**src/rtl/mux_arbiter.sv**
```systemverilog
// Two-requester round-robin arbiter driving the select of a 2:1 data mux.
// Grants are bounded by MAX_BURST consecutive transfers while the other side waits.
module mux_arbiter #(
  parameter int WIDTH     = 8,
  parameter int MAX_BURST = 4
) (
  input  logic             clk,
  input  logic             resetn,
  input  logic             req0,
  input  logic [WIDTH-1:0] data0,
  input  logic             req1,
  input  logic [WIDTH-1:0] data1,
  input  logic             out_ready,
  output logic             gnt0,
  output logic             gnt1,
  output logic             sel,
  output logic [WIDTH-1:0] out_data,
  output logic             out_valid
);

  // state | meaning
  // IDLE  | no grant, waiting for a request
  // G0    | requester 0 (x side) owns the channel
  // G1    | requester 1 (y side) owns the channel
  typedef enum logic [1:0] {IDLE = 2'd0, G0 = 2'd1, G1 = 2'd2} state_t;

  localparam int CW = (MAX_BURST > 1) ? $clog2(MAX_BURST) : 1;
  localparam logic [CW-1:0] CNT_LAST = CW'(MAX_BURST - 1);

  state_t        state, state_nxt;
  logic [CW-1:0] cnt;
  logic          prio;
  logic          xfer;
  logic          at_limit;

  assign xfer     = out_valid & out_ready;
  assign at_limit = (cnt == CNT_LAST);

  always_ff @(posedge clk or negedge resetn) begin
    if (!resetn) begin
      state <= IDLE;
      cnt   <= '0;
      prio  <= 1'b0;
    end else begin
      state <= state_nxt;
      if (state_nxt != state)
        cnt <= '0;
      else if (xfer && !at_limit)
        cnt <= cnt + 1'b1;
      // Priority points at whoever did not just give up the channel.
      if (state == G0 && state_nxt != G0)
        prio <= 1'b1;
      else if (state == G1 && state_nxt != G1)
        prio <= 1'b0;
    end
  end

  always_comb begin
    state_nxt = state;
    unique case (state)
      IDLE: begin
        if (req0 && req1)
          state_nxt = prio ? G1 : G0;
        else if (req0)
          state_nxt = G0;
        else if (req1)
          state_nxt = G1;
      end
      G0: begin
        if (!req0)
          state_nxt = req1 ? G1 : IDLE;
        else if (xfer && at_limit && req1)
          state_nxt = G1;
      end
      G1: begin
        if (!req1)
          state_nxt = req0 ? G0 : IDLE;
        else if (xfer && at_limit && req0)
          state_nxt = G0;
      end
      default: state_nxt = IDLE;
    endcase
  end

  always_comb begin
    gnt0      = (state == G0);
    gnt1      = (state == G1);
    sel       = (state == G1);
    out_valid = (gnt0 & req0) | (gnt1 & req1);
    out_data  = sel ? data1 : data0;
  end

endmodule

```
**config.mk**
```make
export PLATFORM = asap7
export DESIGN_NAME = mux_arbiter
export DESIGN_NICKNAME = d
export VERILOG_FILES = /design/src/rtl/mux_arbiter.sv
export SDC_FILE = /design/constraint.sdc
export NUM_CORES = 1
export LEC_CHECK = 0
export BUFFER_PORTS_ARGS = -buffer_cell BUFx2_ASAP7_75t_R
export CAP_MARGIN = 10
export CELL_PAD_IN_SITES_DETAIL_PLACEMENT = 0
export CELL_PAD_IN_SITES_GLOBAL_PLACEMENT = 2
export CORE_MARGIN = 1.5
export CORE_UTILIZATION = 25
export CORNER = TC
export DETAILED_ROUTE_END_ITERATION = 10
export PLACE_DENSITY = 0.77
export REMOVE_ABC_BUFFERS = 1
export SLEW_MARGIN = 20
export SYNTH_ARGS = -nofsm -noshare
export SYNTH_HDL_FRONTEND = slang
export SYNTH_SLANG_ARGS = --single-unit
```
**constraint.sdc**
```tcl
# times in ps, capacitances in fF
create_clock -name clk -period 230 [get_ports clk]
set_input_delay 46 -clock clk [delete_from_list [all_inputs] [get_ports clk]]
set_output_delay 46 -clock clk [all_outputs]
set_load 3 [all_outputs]
```
Word level (Yosys, flattened, before mapping):

Cells that the tools add are included.

* flip-flop bits (word level): 5
* bits of input ports: 21
* output and inout port bits: 12
* logic and storage cells: 41

* add/sub/neg operators: 1
* eq/ne operators: 6
* multiplexer cells: 16
* bitwise logic cells: 4
* reductions and logical operators: 11

Operators with widths (count)
* 2-bit two-way mux: 11
* 8-bit two-way mux: 1
* 1-bit logical AND: 7
* 2-bit one-hot mux with 3 select lines: 1
* 2-bit equality test, second input constant: 2
* 2-bit nonzero test: 2
* 1-bit AND: 3
* 1-bit two-way mux: 3
* 2-bit by 1-bit adder with 2-bit output, second input constant: 1
* 2-bit by 1-bit equality test with 1-bit output, second input constant: 1
* 2-bit zero test: 1
* 2-bit by 1-bit != test with 1-bit output, second input constant: 1
* 2-bit != test: 1
* 2-bit != test, second input constant: 1
* 1-bit zero test: 1
* 1-bit bitwise OR: 1

Longest topological paths before layout:

Gate-level depths: netlist of run 1.

* depth after elaboration: 13
* gate-level depth with buffers: 6
* gate-level depth less buffers: 5

Worst setup path before layout of run 1:

OpenSTA, ideal clock, no wires.

* kind: register to register
* start point: register state[0]
* end point: register cnt[0]
* library setup time: 18.9 ps
* arrival time: 203.1 ps
* required time: 211.1 ps
* setup slack: 8.1 ps
* cell stages (with the launch flop): 6
* buffers on the path: 1
* period minus slack after synthesis: 221.9 ps
* path through: DFFASRHQNx1 > AND2x2 > AO22x2 > BUFx4f > NAND3x1 > OA221x2

* cells in the longest elaborated chain, start to end: 11
* elaborated cells on any way between the ends: 22
* those cells by class: eq/ne (3); mux (9); bitwise (4); reduce/logical (6)

RTL lines
* start, declared: RTL line 30 `state_t state, state_nxt;`
* start signal, assigned: RTL line 45 `state <= state_nxt;`
* 2-bit by 1-bit equality test with 1-bit output / 2-bit equality test (equally long branches): RTL line 86, 87
* 1-bit AND: RTL line 89 `out_valid = (gnt0 & req0) | (gnt1 & req1);`
* 1-bit bitwise OR (*): RTL line 89
* net out_valid: RTL line 18 `output logic out_valid`
* 1-bit AND (*): RTL line 36 `assign xfer = out_valid & out_ready;`
* 1-bit logical AND: RTL line 72, 78
* 1-bit logical AND (on tied branches): RTL line 78, 72
* 2-bit two-way mux (on tied branches): RTL line 78, 72
* 2-bit two-way mux (on tied branches): RTL line 76, 70
* 2-bit one-hot mux with 3 select lines: RTL line 60 `unique case (state)`
* 2-bit != test: RTL line 46 `if (state_nxt != state)`
* 2-bit two-way mux / 2-bit nonzero test (equally long branches)
* end signal, assigned: RTL line 49 `cnt <= cnt + 1'b1;`
* end, declared: RTL line 31 `logic [CW-1:0] cnt;`

Mark *: on every way through the listed nets, which the timed path passes. The rest lies on a longest branch.
A chain may end at the register's enable or synchronous reset.

Worst setup path after layout of run 1:

* start point: register state[0]
* end point: output port out_valid

* cells in the longest elaborated chain, start to end: 3
* elaborated cells on any way between the ends: 5
* those cells by class: eq/ne (2); bitwise (3)

RTL lines (RTL line)
* 2-bit by 1-bit equality test with 1-bit output / 2-bit equality test (equally long branches): 86, 87
* 1-bit AND: 89
* 1-bit bitwise OR (*): 89
* end, declared: 18

Every way passes the cells marked *; elsewhere a longest branch is shown, timed or not.

==> metrics.cfg, run 1 <==
[setup_path]
required_ps = 184
critPathSlowestCell = DFFASRHQNx1
setup.worst_path.start_class = register
cp_max_fo = 8
cp-end-kind = output pin
path_delay_family = flip-flops
arrival_ps = 207
crit_path_frequent_cell = BUFx6f
cp_num_buf_inv = 2
slowest_delay_ps = 68
path_cells = BUFx6f, AND2x4, AO22x2, BUFx6f
critical_path_class = register to output pin

[grt]
overflow = 0
grt_max_degree = 9
grt_pass1_wl_um = 396
grt_pass1_vias = 792
grt_usage = 0.0410

[run_status]
violations = negative setup slack
outcome = finished with violations

[cts]
numCtsBuffers = 3
cts_max_path_buffers = 2
ctsHoldBuffers = 0
clock_sinks = 5
clock-root-buffer = BUFx2
clk_latency_ps = 37
htreeDepth = 1
clk_pin_slew_ps = 16
cts_tree = built

[detailed_routing]
final_antenna_net_count = 0
finalWirelength_um = 239
m3WireLength_um = 96
via_count = 794
drt-pass1-iter-count = 2
drcViolationCount = 0
first_iter_violations = 7
wl_per_cell_um = 1.56
vias_per_cell = 5.19
wl_m4_um = 45
m2_length_um = 93

[synthesis]
synth_area_um2 = 7.74
ys_ff_latch = 5
synth-seq-area-share = 0.245
synth_cell_types = 27
ys_warn_count = 1
syn_area_per_cell_um2 = 0.116
syn_inst = 67

[place]
gp_congestion = 0.549
hpwl_um = 194
place_area_um2 = 11.3
dpl.cell_count = 142
io_buffers = 32

[sta]
setup_violations = 12
period_share = 1.10
tightest_slew_ps = 36.0
max_slew_margin = 0.887
rsz0062_at_grt = yes
hold_viol = 0
min_period_ps = 253
slew_violations = 0
fin_worst_skew_ps = 3.29
setup_ws_ps = -23.1
hold_ws_ps = 0.608
max_freq_ghz = 3.95

[final_layout]
final_util = 0.433
final_area_um2 = 12.9
regArea_um2 = 1.90
fillers = 168
drive_gt1_frac = 0.549
multiInputGateArea_um2 = 4.99
nets = 135
synthToLayoutAreaGrowth_pct = 66.3
fin_cells = 153
final_cell_mix = 24 x BUFx2, 15 x BUFx3, 13 x AO21x1, 11 x AND3x1
diodes = 0
final_common_cell = BUFx2

[power]
p_clk_frac = 0.250
p_sw_frac = 0.372
p_sw_w = 0.0000651
p_int_w = 0.000110
power_density_nw_per_um2 = 13600
vdd_drop_max_mv = 7.40
p_total_w = 0.000175
combPwrFrac = 0.585
leakagePower_nw = 10.8
seqPwrFrac = 0.166

[flow_run]
drv_cap = 0

[die]
rows = 20
io_pins = 33
start_util = 0.260
core_um2 = 29.7
fp.dieH_um = 8.56
die_w_um = 8.56
die_area_um2 = 73.3

[hold_path]
min-delay-path-class = input port to async pin

==> area by class of cell <==
class,instances,area share
multi-input combinational,48,0.387
timing repair buffer,41,0.277
sequential,5,0.147
tap,40,0.0906
inverter,9,0.0419
clock buffer,4,0.0328
tie,5,0.0170
timing repair inverter,1,0.00566
==> path summary, 6_finish.rpt <==
kind                                         start                 end  slack (ps)  depth (start not counted)
worst min-delay path                        resetn  cnt[1]$_DFFE_PN0P_         0.6                          1
max in group asynchronous                   resetn    prio$_DFFE_PN0P_         212                          1
worst min register to register    prio$_DFFE_PN0P_    prio$_DFFE_PN0P_          84                          2
min in group clk                              req0  state[0]$_DFF_PN0_          49                          2
worst max register to register  state[0]$_DFF_PN0_  cnt[0]$_DFFE_PN0P_           2                          6
worst max-delay path            state[0]$_DFF_PN0_           out_valid         -23                          4
==> what timing repair did <==
item,CTS,global route
endpoints found under the setup margin,12,14
setup buffers,4,0
pin swaps,4,6
resized for setup,16,5
cloned,3,0
==> through the flow <==
step	setup WS (ps)	setup TNS (ps)
2_1_floorplan	-14.2	-24.8
3_3_place_gp	8.03	0
3_5_place_dp	6.27	0
4_1_cts	-20.9	-184
5_1_grt	-27.7	-259
6_report	-23.1	-192
==> power by group through the flow <==
stage	logic [W]	registers, W	clock network [W]
after floorplan	0.0000524	0.0000342	0
after global placement	0.0000841	0.0000302	0
after detailed placement	0.0000840	0.0000300	0
after CTS	0.000101	0.0000289	0.0000438
after global routing	0.000107	0.0000293	0.0000455
final	0.000102	0.0000290	0.0000437
==> kinds of logic (layout without fill, tap and decap cells) <==
| group | count (synthesis) | count (layout) | share of synthesized area |
|---|---|---|---|
| other | 1 | 5 | 0.00565 |
| AO/OA/AOI/OAI | 22 | 22 | 0.303 |
| buffers and inverters | 14 | 55 | 0.132 |
| flip-flops | 5 | 5 | 0.245 |
| AND/OR/NAND/NOR | 25 | 26 | 0.315 |
==> cells in the mapped netlist <==
cell | n | share of area
AND2x2 | 4 | 0.045
OA221x2 | 1 | 0.030
AO221x1 | 1 | 0.019
AND4x1 | 1 | 0.013
DFFASRHQNx1 | 5 | 0.24
AND3x1 | 11 | 0.12
AO21x1 | 13 | 0.15
INVx1 | 5 | 0.028
INVx2 | 2 | 0.015
OR3x1 | 2 | 0.023
AO32x1 | 1 | 0.015
NAND3x1 | 1 | 0.021
AND2x4 | 1 | 0.019
OA21x2 | 1 | 0.013
OA211x2 | 2 | 0.030
BUFx3 | 1 | 0.011
AOI21x1 | 2 | 0.030
BUFx4f | 1 | 0.015
AO22x2 | 1 | 0.019
TIEHIx1 | 1 | 0.0056
NAND2x2 | 1 | 0.019
BUFx6f | 1 | 0.019
BUFx2 | 2 | 0.019
NAND2x1 | 1 | 0.011
INVx5 | 1 | 0.013
INVx4 | 1 | 0.011
OR4x1 | 3 | 0.040
==> flip-flops by register name (all words and copies together) (netlist names) <==
| signal | cells |
|---|---|
| cnt | 2 |
| prio | 1 |
| state | 2 |
==> worst register-to-register path, delay by kind of cell, from the launching register on <==
kind,cells,stage delay (ps)
DFF,1,68
AOI/OAI and AO/OA,3,72
buffers and inverters,3,73
==> metal layers <==
| layer | up-vias | track usage | share of wire |
|---|---|---|---|
| M7 | - | 0 | 0 |
| M6 | 0 | 0 | 0 |
| M5 | 0 | 0.0126 | 0.017 |
| M4 | 5 | 0.0379 | 0.19 |
| M3 | 49 | 0.0727 | 0.40 |
| M2 | 414 | 0.0798 | 0.39 |
| M1 | 326 | - | - |
Power figures use the tool's default switching activity.
==> run 2: changes to the inputs <==
CORE_UTILIZATION = 27   (was 25)
GPL_TIMING_DRIVEN = 0   (was not set)
PLACE_DENSITY = 0.82   (was 0.77)
TNS_END_PERCENT = 100   (was not set)
clock period = 310 ps   (was 230 ps; I/O delays follow)
==> run 2 against run 1 <==
Compared with the run above:
- the flow now finishes without violations
- global-route usage grew 0.059 points
- total power is 38% lower
- flip-flop and latch count unchanged
- clock power shrank 53%
- core utilization is 0.056 points higher
- register-to-register slack improved by 91 ps
- count of clock-buffer cells in the layout did not move
==> metrics.cfg, run 2 (same netlist as run 1, synthesis figures left out) <==
[setup_path]
r2r_setup_slack_ps = 92
critical_path_class = register to output pin
critPathSlowestCell = DFFASRHQNx1
path_cells = BUFx6f, BUFx6f, AND2x4, AO22x2, BUFx2
arrival_ps = 217
slowest_delay_ps = 59
cp_max_fo = 5
crit_path_frequent_cell = BUFx6f
rr_startpoint = state[1]$_DFF_PN0_
setup.worst_path.start_class = register
required_ps = 248
r2r_end = cnt[0]$_DFFE_PN0P_
reg2reg_depth = 6
cp-end-kind = output pin

[die]
die_area_um2 = 69.8
fp.dieH_um = 8.35
rows = 19
io_pins = 33
start_util = 0.285
core_um2 = 27.1
die_w_um = 8.35

[cts]
ctsHoldBuffers = 0
ctsResizeCount = 0
clk_latency_ps = 35
cts_max_path_buffers = 2
clock_sinks = 5
clock-root-buffer = BUFx2
cts_tree = built
clk_pin_slew_ps = 12
htreeDepth = 1
numCtsBuffers = 3
cts_setup_buffers = 3

[final_layout]
top_regs = cnt (2), state (2), prio (1)
final_area_um2 = 11.8
nets = 129
drive_gt1_frac = 0.523
diodes = 0
synthToLayoutAreaGrowth_pct = 52.0
fillers = 169
final_cell_mix = 36 x BUFx2, 13 x AO21x1, 11 x AND3x1
final_common_cell = BUFx2

[sta]
setup_violations = 0
fin_worst_skew_ps = 1.65
hold_ws_ps = 18.6
rsz0062_at_grt = no
slew_violations = 0
tightest_slew_ps = 58.1
max_slew_margin = 0.818
fin_setup_tns_ps = 0
max_freq_ghz = 3.58
min_period_ps = 279
period_share = 0.900
hold_viol = 0

[power]
p_sw_frac = 0.405
p_sw_w = 0.0000440
vdd_drop_max_mv = 3.54
leakagePower_nw = 8.85
p_int_w = 0.0000646
p_clk_frac = 0.188
power_density_nw_per_um2 = 9230
combPwrFrac = 0.613
p_total_w = 0.000109
seqPwrFrac = 0.199

[hold_path]
min-delay-path-class = input port to async pin

[place]
place_area_um2 = 10.9
gp_congestion = 0.513
hpwl_um = 183
io_buffers = 32

[detailed_routing]
wl_m4_um = 43
m3WireLength_um = 87
via_count = 739
finalWirelength_um = 221
drcViolationCount = 0
vias_per_cell = 5.10
wl_per_cell_um = 1.52
first_iter_violations = 18
final_antenna_net_count = 0
m2_length_um = 86
drt-pass1-iter-count = 2

[grt]
overflow = 0
grt_max_degree = 13
grt_pass1_vias = 772
grt_pass1_wl_um = 371
grt_usage = 0.0416

[run_status]
outcome = finished clean

[flow_run]
drv_cap = 0

[run 2: changes by cell type in the layout (fill, tap and decap cells not counted), sizes merged]
cell,before,now
NAND2,3,2
BUF,45,41
INV,10,9
[run 2: power groups by stage]
stage               clock (W)  combinational, W  sequential, W
detailed placement          0         0.0000556      0.0000265
finish              0.0000205         0.0000666      0.0000216
global route        0.0000218         0.0000703      0.0000219
floorplan                   0         0.0000389      0.0000254
CTS                 0.0000208         0.0000621      0.0000234
global placement            0         0.0000551      0.0000267
[run 2: layout make-up]
class | count | area, µm² | share of cell area
tap | 38 | 1.11 | 0.0942
timing repair buffer | 37 | 2.95 | 0.250
sequential | 5 | 1.90 | 0.161
tie | 5 | 0.219 | 0.0186
multi-input combinational | 47 | 4.78 | 0.406
clock buffer | 4 | 0.292 | 0.0248
inverter | 9 | 0.525 | 0.0446
[run 2: metrics by stage]
step           worst slack (ps)  instances  utilization
6_report                   31.1        145        0.433
3_5_place_dp               28.4        136        0.400
2_1_floorplan              65.8         66            -
5_1_grt                    23.5        145        0.433
4_1_cts                   0.827        143        0.423
3_3_place_gp               28.1        136        0.400
[run 2: worst max path at each step]
stage | start | to | slack (ps) | cells after the start
6_report | state[1]$_DFF_PN0_ | out_valid | 31 | 5
5_1_grt | state[1]$_DFF_PN0_ | out_valid | 24 | 5
4_1_cts | state[1]$_DFF_PN0_ | out_data[1] | 0.8 | 4
3_5_place_dp | state[0]$_DFF_PN0_ | out_valid | 28 | 3
3_3_place_gp | state[0]$_DFF_PN0_ | out_valid | 28 | 3
2_1_floorplan | state[0]$_DFF_PN0_ | cnt[0]$_DFFE_PN0P_ | 66 | 4
[run 2: layer usage]
| metal | GRT usage | vias up | share of wire |
|---|---|---|---|
| M1 | - | 313 | - |
| M2 | 0.0840 | 377 | 0.39 |
| M3 | 0.0701 | 43 | 0.39 |
| M4 | 0.0447 | 6 | 0.19 |
| M5 | 0.00848 | 0 | 0.014 |
| M6 | 0 | 0 | 0 |
| M7 | 0 | - | 0 |
[run 2: critical path: cells and delay by family, from the launching register on]
kind                   cells  cell delay [ps]
flip-flops                 1               59
AO/OA/AOI/OAI              1               31
buffers and inverters      3               71
AND/OR/NAND/NOR            1               18
==> run 3: changes to the inputs <==
PLACE_DENSITY = not set   (was 0.82)
PLACE_DENSITY_LB_ADDON = 0.08   (was not set)
==> run 3 against run 2 <==
Compared with the run above:
- hold slack improved by 0.43 ps
- clock skew decreased by 0.057 ps
- largest cell class unchanged
- global-route usage decreased by 0.34 points
- die area unchanged
- critical path depth unchanged
- maximum frequency increased by 2.9%
- critical path type unchanged
==> metrics.cfg, run 3 (same netlist as run 1, synthesis figures left out) <==
[die]
die_w_um = 8.35
die_area_um2 = 69.8
rows = 19
core_um2 = 27.1
fp.dieH_um = 8.35
io_pins = 33
start_util = 0.285

[grt]
overflow = 0
grt_pass1_vias = 784
grt_usage = 0.0382
grt_max_degree = 13
grt_pass1_wl_um = 334

[sta]
fin_setup_tns_ps = 0
fin_worst_skew_ps = 1.60
min_period_ps = 271
slew_violations = 0
rsz0062_at_grt = no
hold_ws_ps = 19.0
max_slew_margin = 0.822
setup_violations = 0
max_freq_ghz = 3.69
period_share = 0.875
tightest_slew_ps = 56.9
hold_viol = 0

[power]
leakagePower_nw = 8.86
power_density_nw_per_um2 = 9200
vdd_drop_max_mv = 2.10
p_total_w = 0.000108

[final_layout]
fillers = 178
fin_cells = 146
synthToLayoutAreaGrowth_pct = 52.4
drive_gt1_frac = 0.528
final_cell_mix = 36 x BUFx2, 13 x AO21x1, 11 x AND3x1
final_common_cell = BUFx2
nets = 130
top_regs = cnt (2), state (2), prio (1)
diodes = 0

[cts]
clk_latency_ps = 36
clock-root-buffer = BUFx2
htreeDepth = 1
cts_max_path_buffers = 2
clk_pin_slew_ps = 12
ctsResizeCount = 0
cts_tree = built
numCtsBuffers = 3
clock_sinks = 5

[setup_path]
cp-end-kind = output pin
cp_max_fo = 12
arrival_ps = 209
setup.worst_path.start_class = register
critical_path_class = register to output pin
required_ps = 248
critPathSlowestCell = DFFASRHQNx1
path_cells = BUFx6f, INVx5, NAND2x2, AO21x1, BUFx2
slowest_delay_ps = 57

[detailed_routing]
final_antenna_net_count = 0
routed.top_layer = M5
wl_per_cell_um = 1.45
drcViolationCount = 0
m3WireLength_um = 88
m2_length_um = 74
vias_per_cell = 5.16
first_iter_violations = 31
finalWirelength_um = 211
drt-pass1-iter-count = 5
via_count = 753
wl_m4_um = 19

[run_status]
outcome = finished clean

[place]
dpl.cell_count = 136
gp_congestion = 0.465
io_buffers = 32
hpwl_um = 172

[hold_path]
min-delay-path-class = input port to async pin

[flow_run]
drv_cap = 0

[run 3: changes by cell type in the layout (fill, tap and decap cells not counted), sizes merged]
cell,change
BUF,+1
[run 3: power by group]
part	internal (W)	leakage [nW]	total (W)	switching (W)
sequential	0.0000189	0.812	0.0000216	0.00000270
clock	0.0000129	0.273	0.0000204	0.00000755
combinational	0.0000330	7.77	0.0000664	0.0000334
total	0.0000648	8.86	0.000108	0.0000437
[run 3: cell type report]
cell class	count	area [µm²]	area share
Sequential cell	5	1.90	0.161
Multi-Input combinational cell	47	4.78	0.405
Timing Repair Buffer	38	2.97	0.252
Inverter	9	0.525	0.0445
Clock buffer	4	0.292	0.0247
Tap cell	38	1.11	0.0939
Tie cell	5	0.219	0.0185
[run 3: through the flow]
step	area, µm²	utilization	setup slack (ps)
finish	11.8	0.434	38.9
global route	11.8	0.434	28.1
CTS	11.6	0.426	2.22
detailed placement	10.9	0.400	27.0
global placement	10.9	0.400	26.3
floorplan	7.42	-	65.8
[run 3: path summary, 6_finish.rpt]
kind	start	end	slack, ps	cells after the start
worst max-delay path	state[1]$_DFF_PN0_	out_data[7]	39	5
worst min-delay path	resetn	state[0]$_DFF_PN0_	19	1
worst max register to register	state[1]$_DFF_PN0_	cnt[0]$_DFFE_PN0P_	95	6
worst min register to register	prio$_DFFE_PN0P_	prio$_DFFE_PN0P_	86	2
max in group asynchronous	resetn	state[1]$_DFF_PN0_	277	1
min in group clk	req0	state[0]$_DFF_PN0_	68	2
[run 3: what timing repair did]
item                       in CTS  in global routing
pin swaps                       0                  0
setup endpoints to repair      10                  8
hold buffers                    0                  0
setup buffers                   4                  2
[run 3: worst max-delay path: cells and delay by family (launching register included)]
family,cells,cell delay [ps]
buffers and inverters,3,60
AND/OR/NAND/NOR,1,28
flip-flops,1,57
AO/OA/AOI/OAI,1,25
[run 3: routing by layer]
| layer | up-vias | track usage |
|---|---|---|
| M1 | 315 | - |
| M2 | 367 | 0.0762 |
| M3 | 47 | 0.0683 |
| M4 | 24 | 0.0197 |
| M5 | 0 | 0.0254 |
| M6 | 0 | 0 |
| M7 | - | 0 |
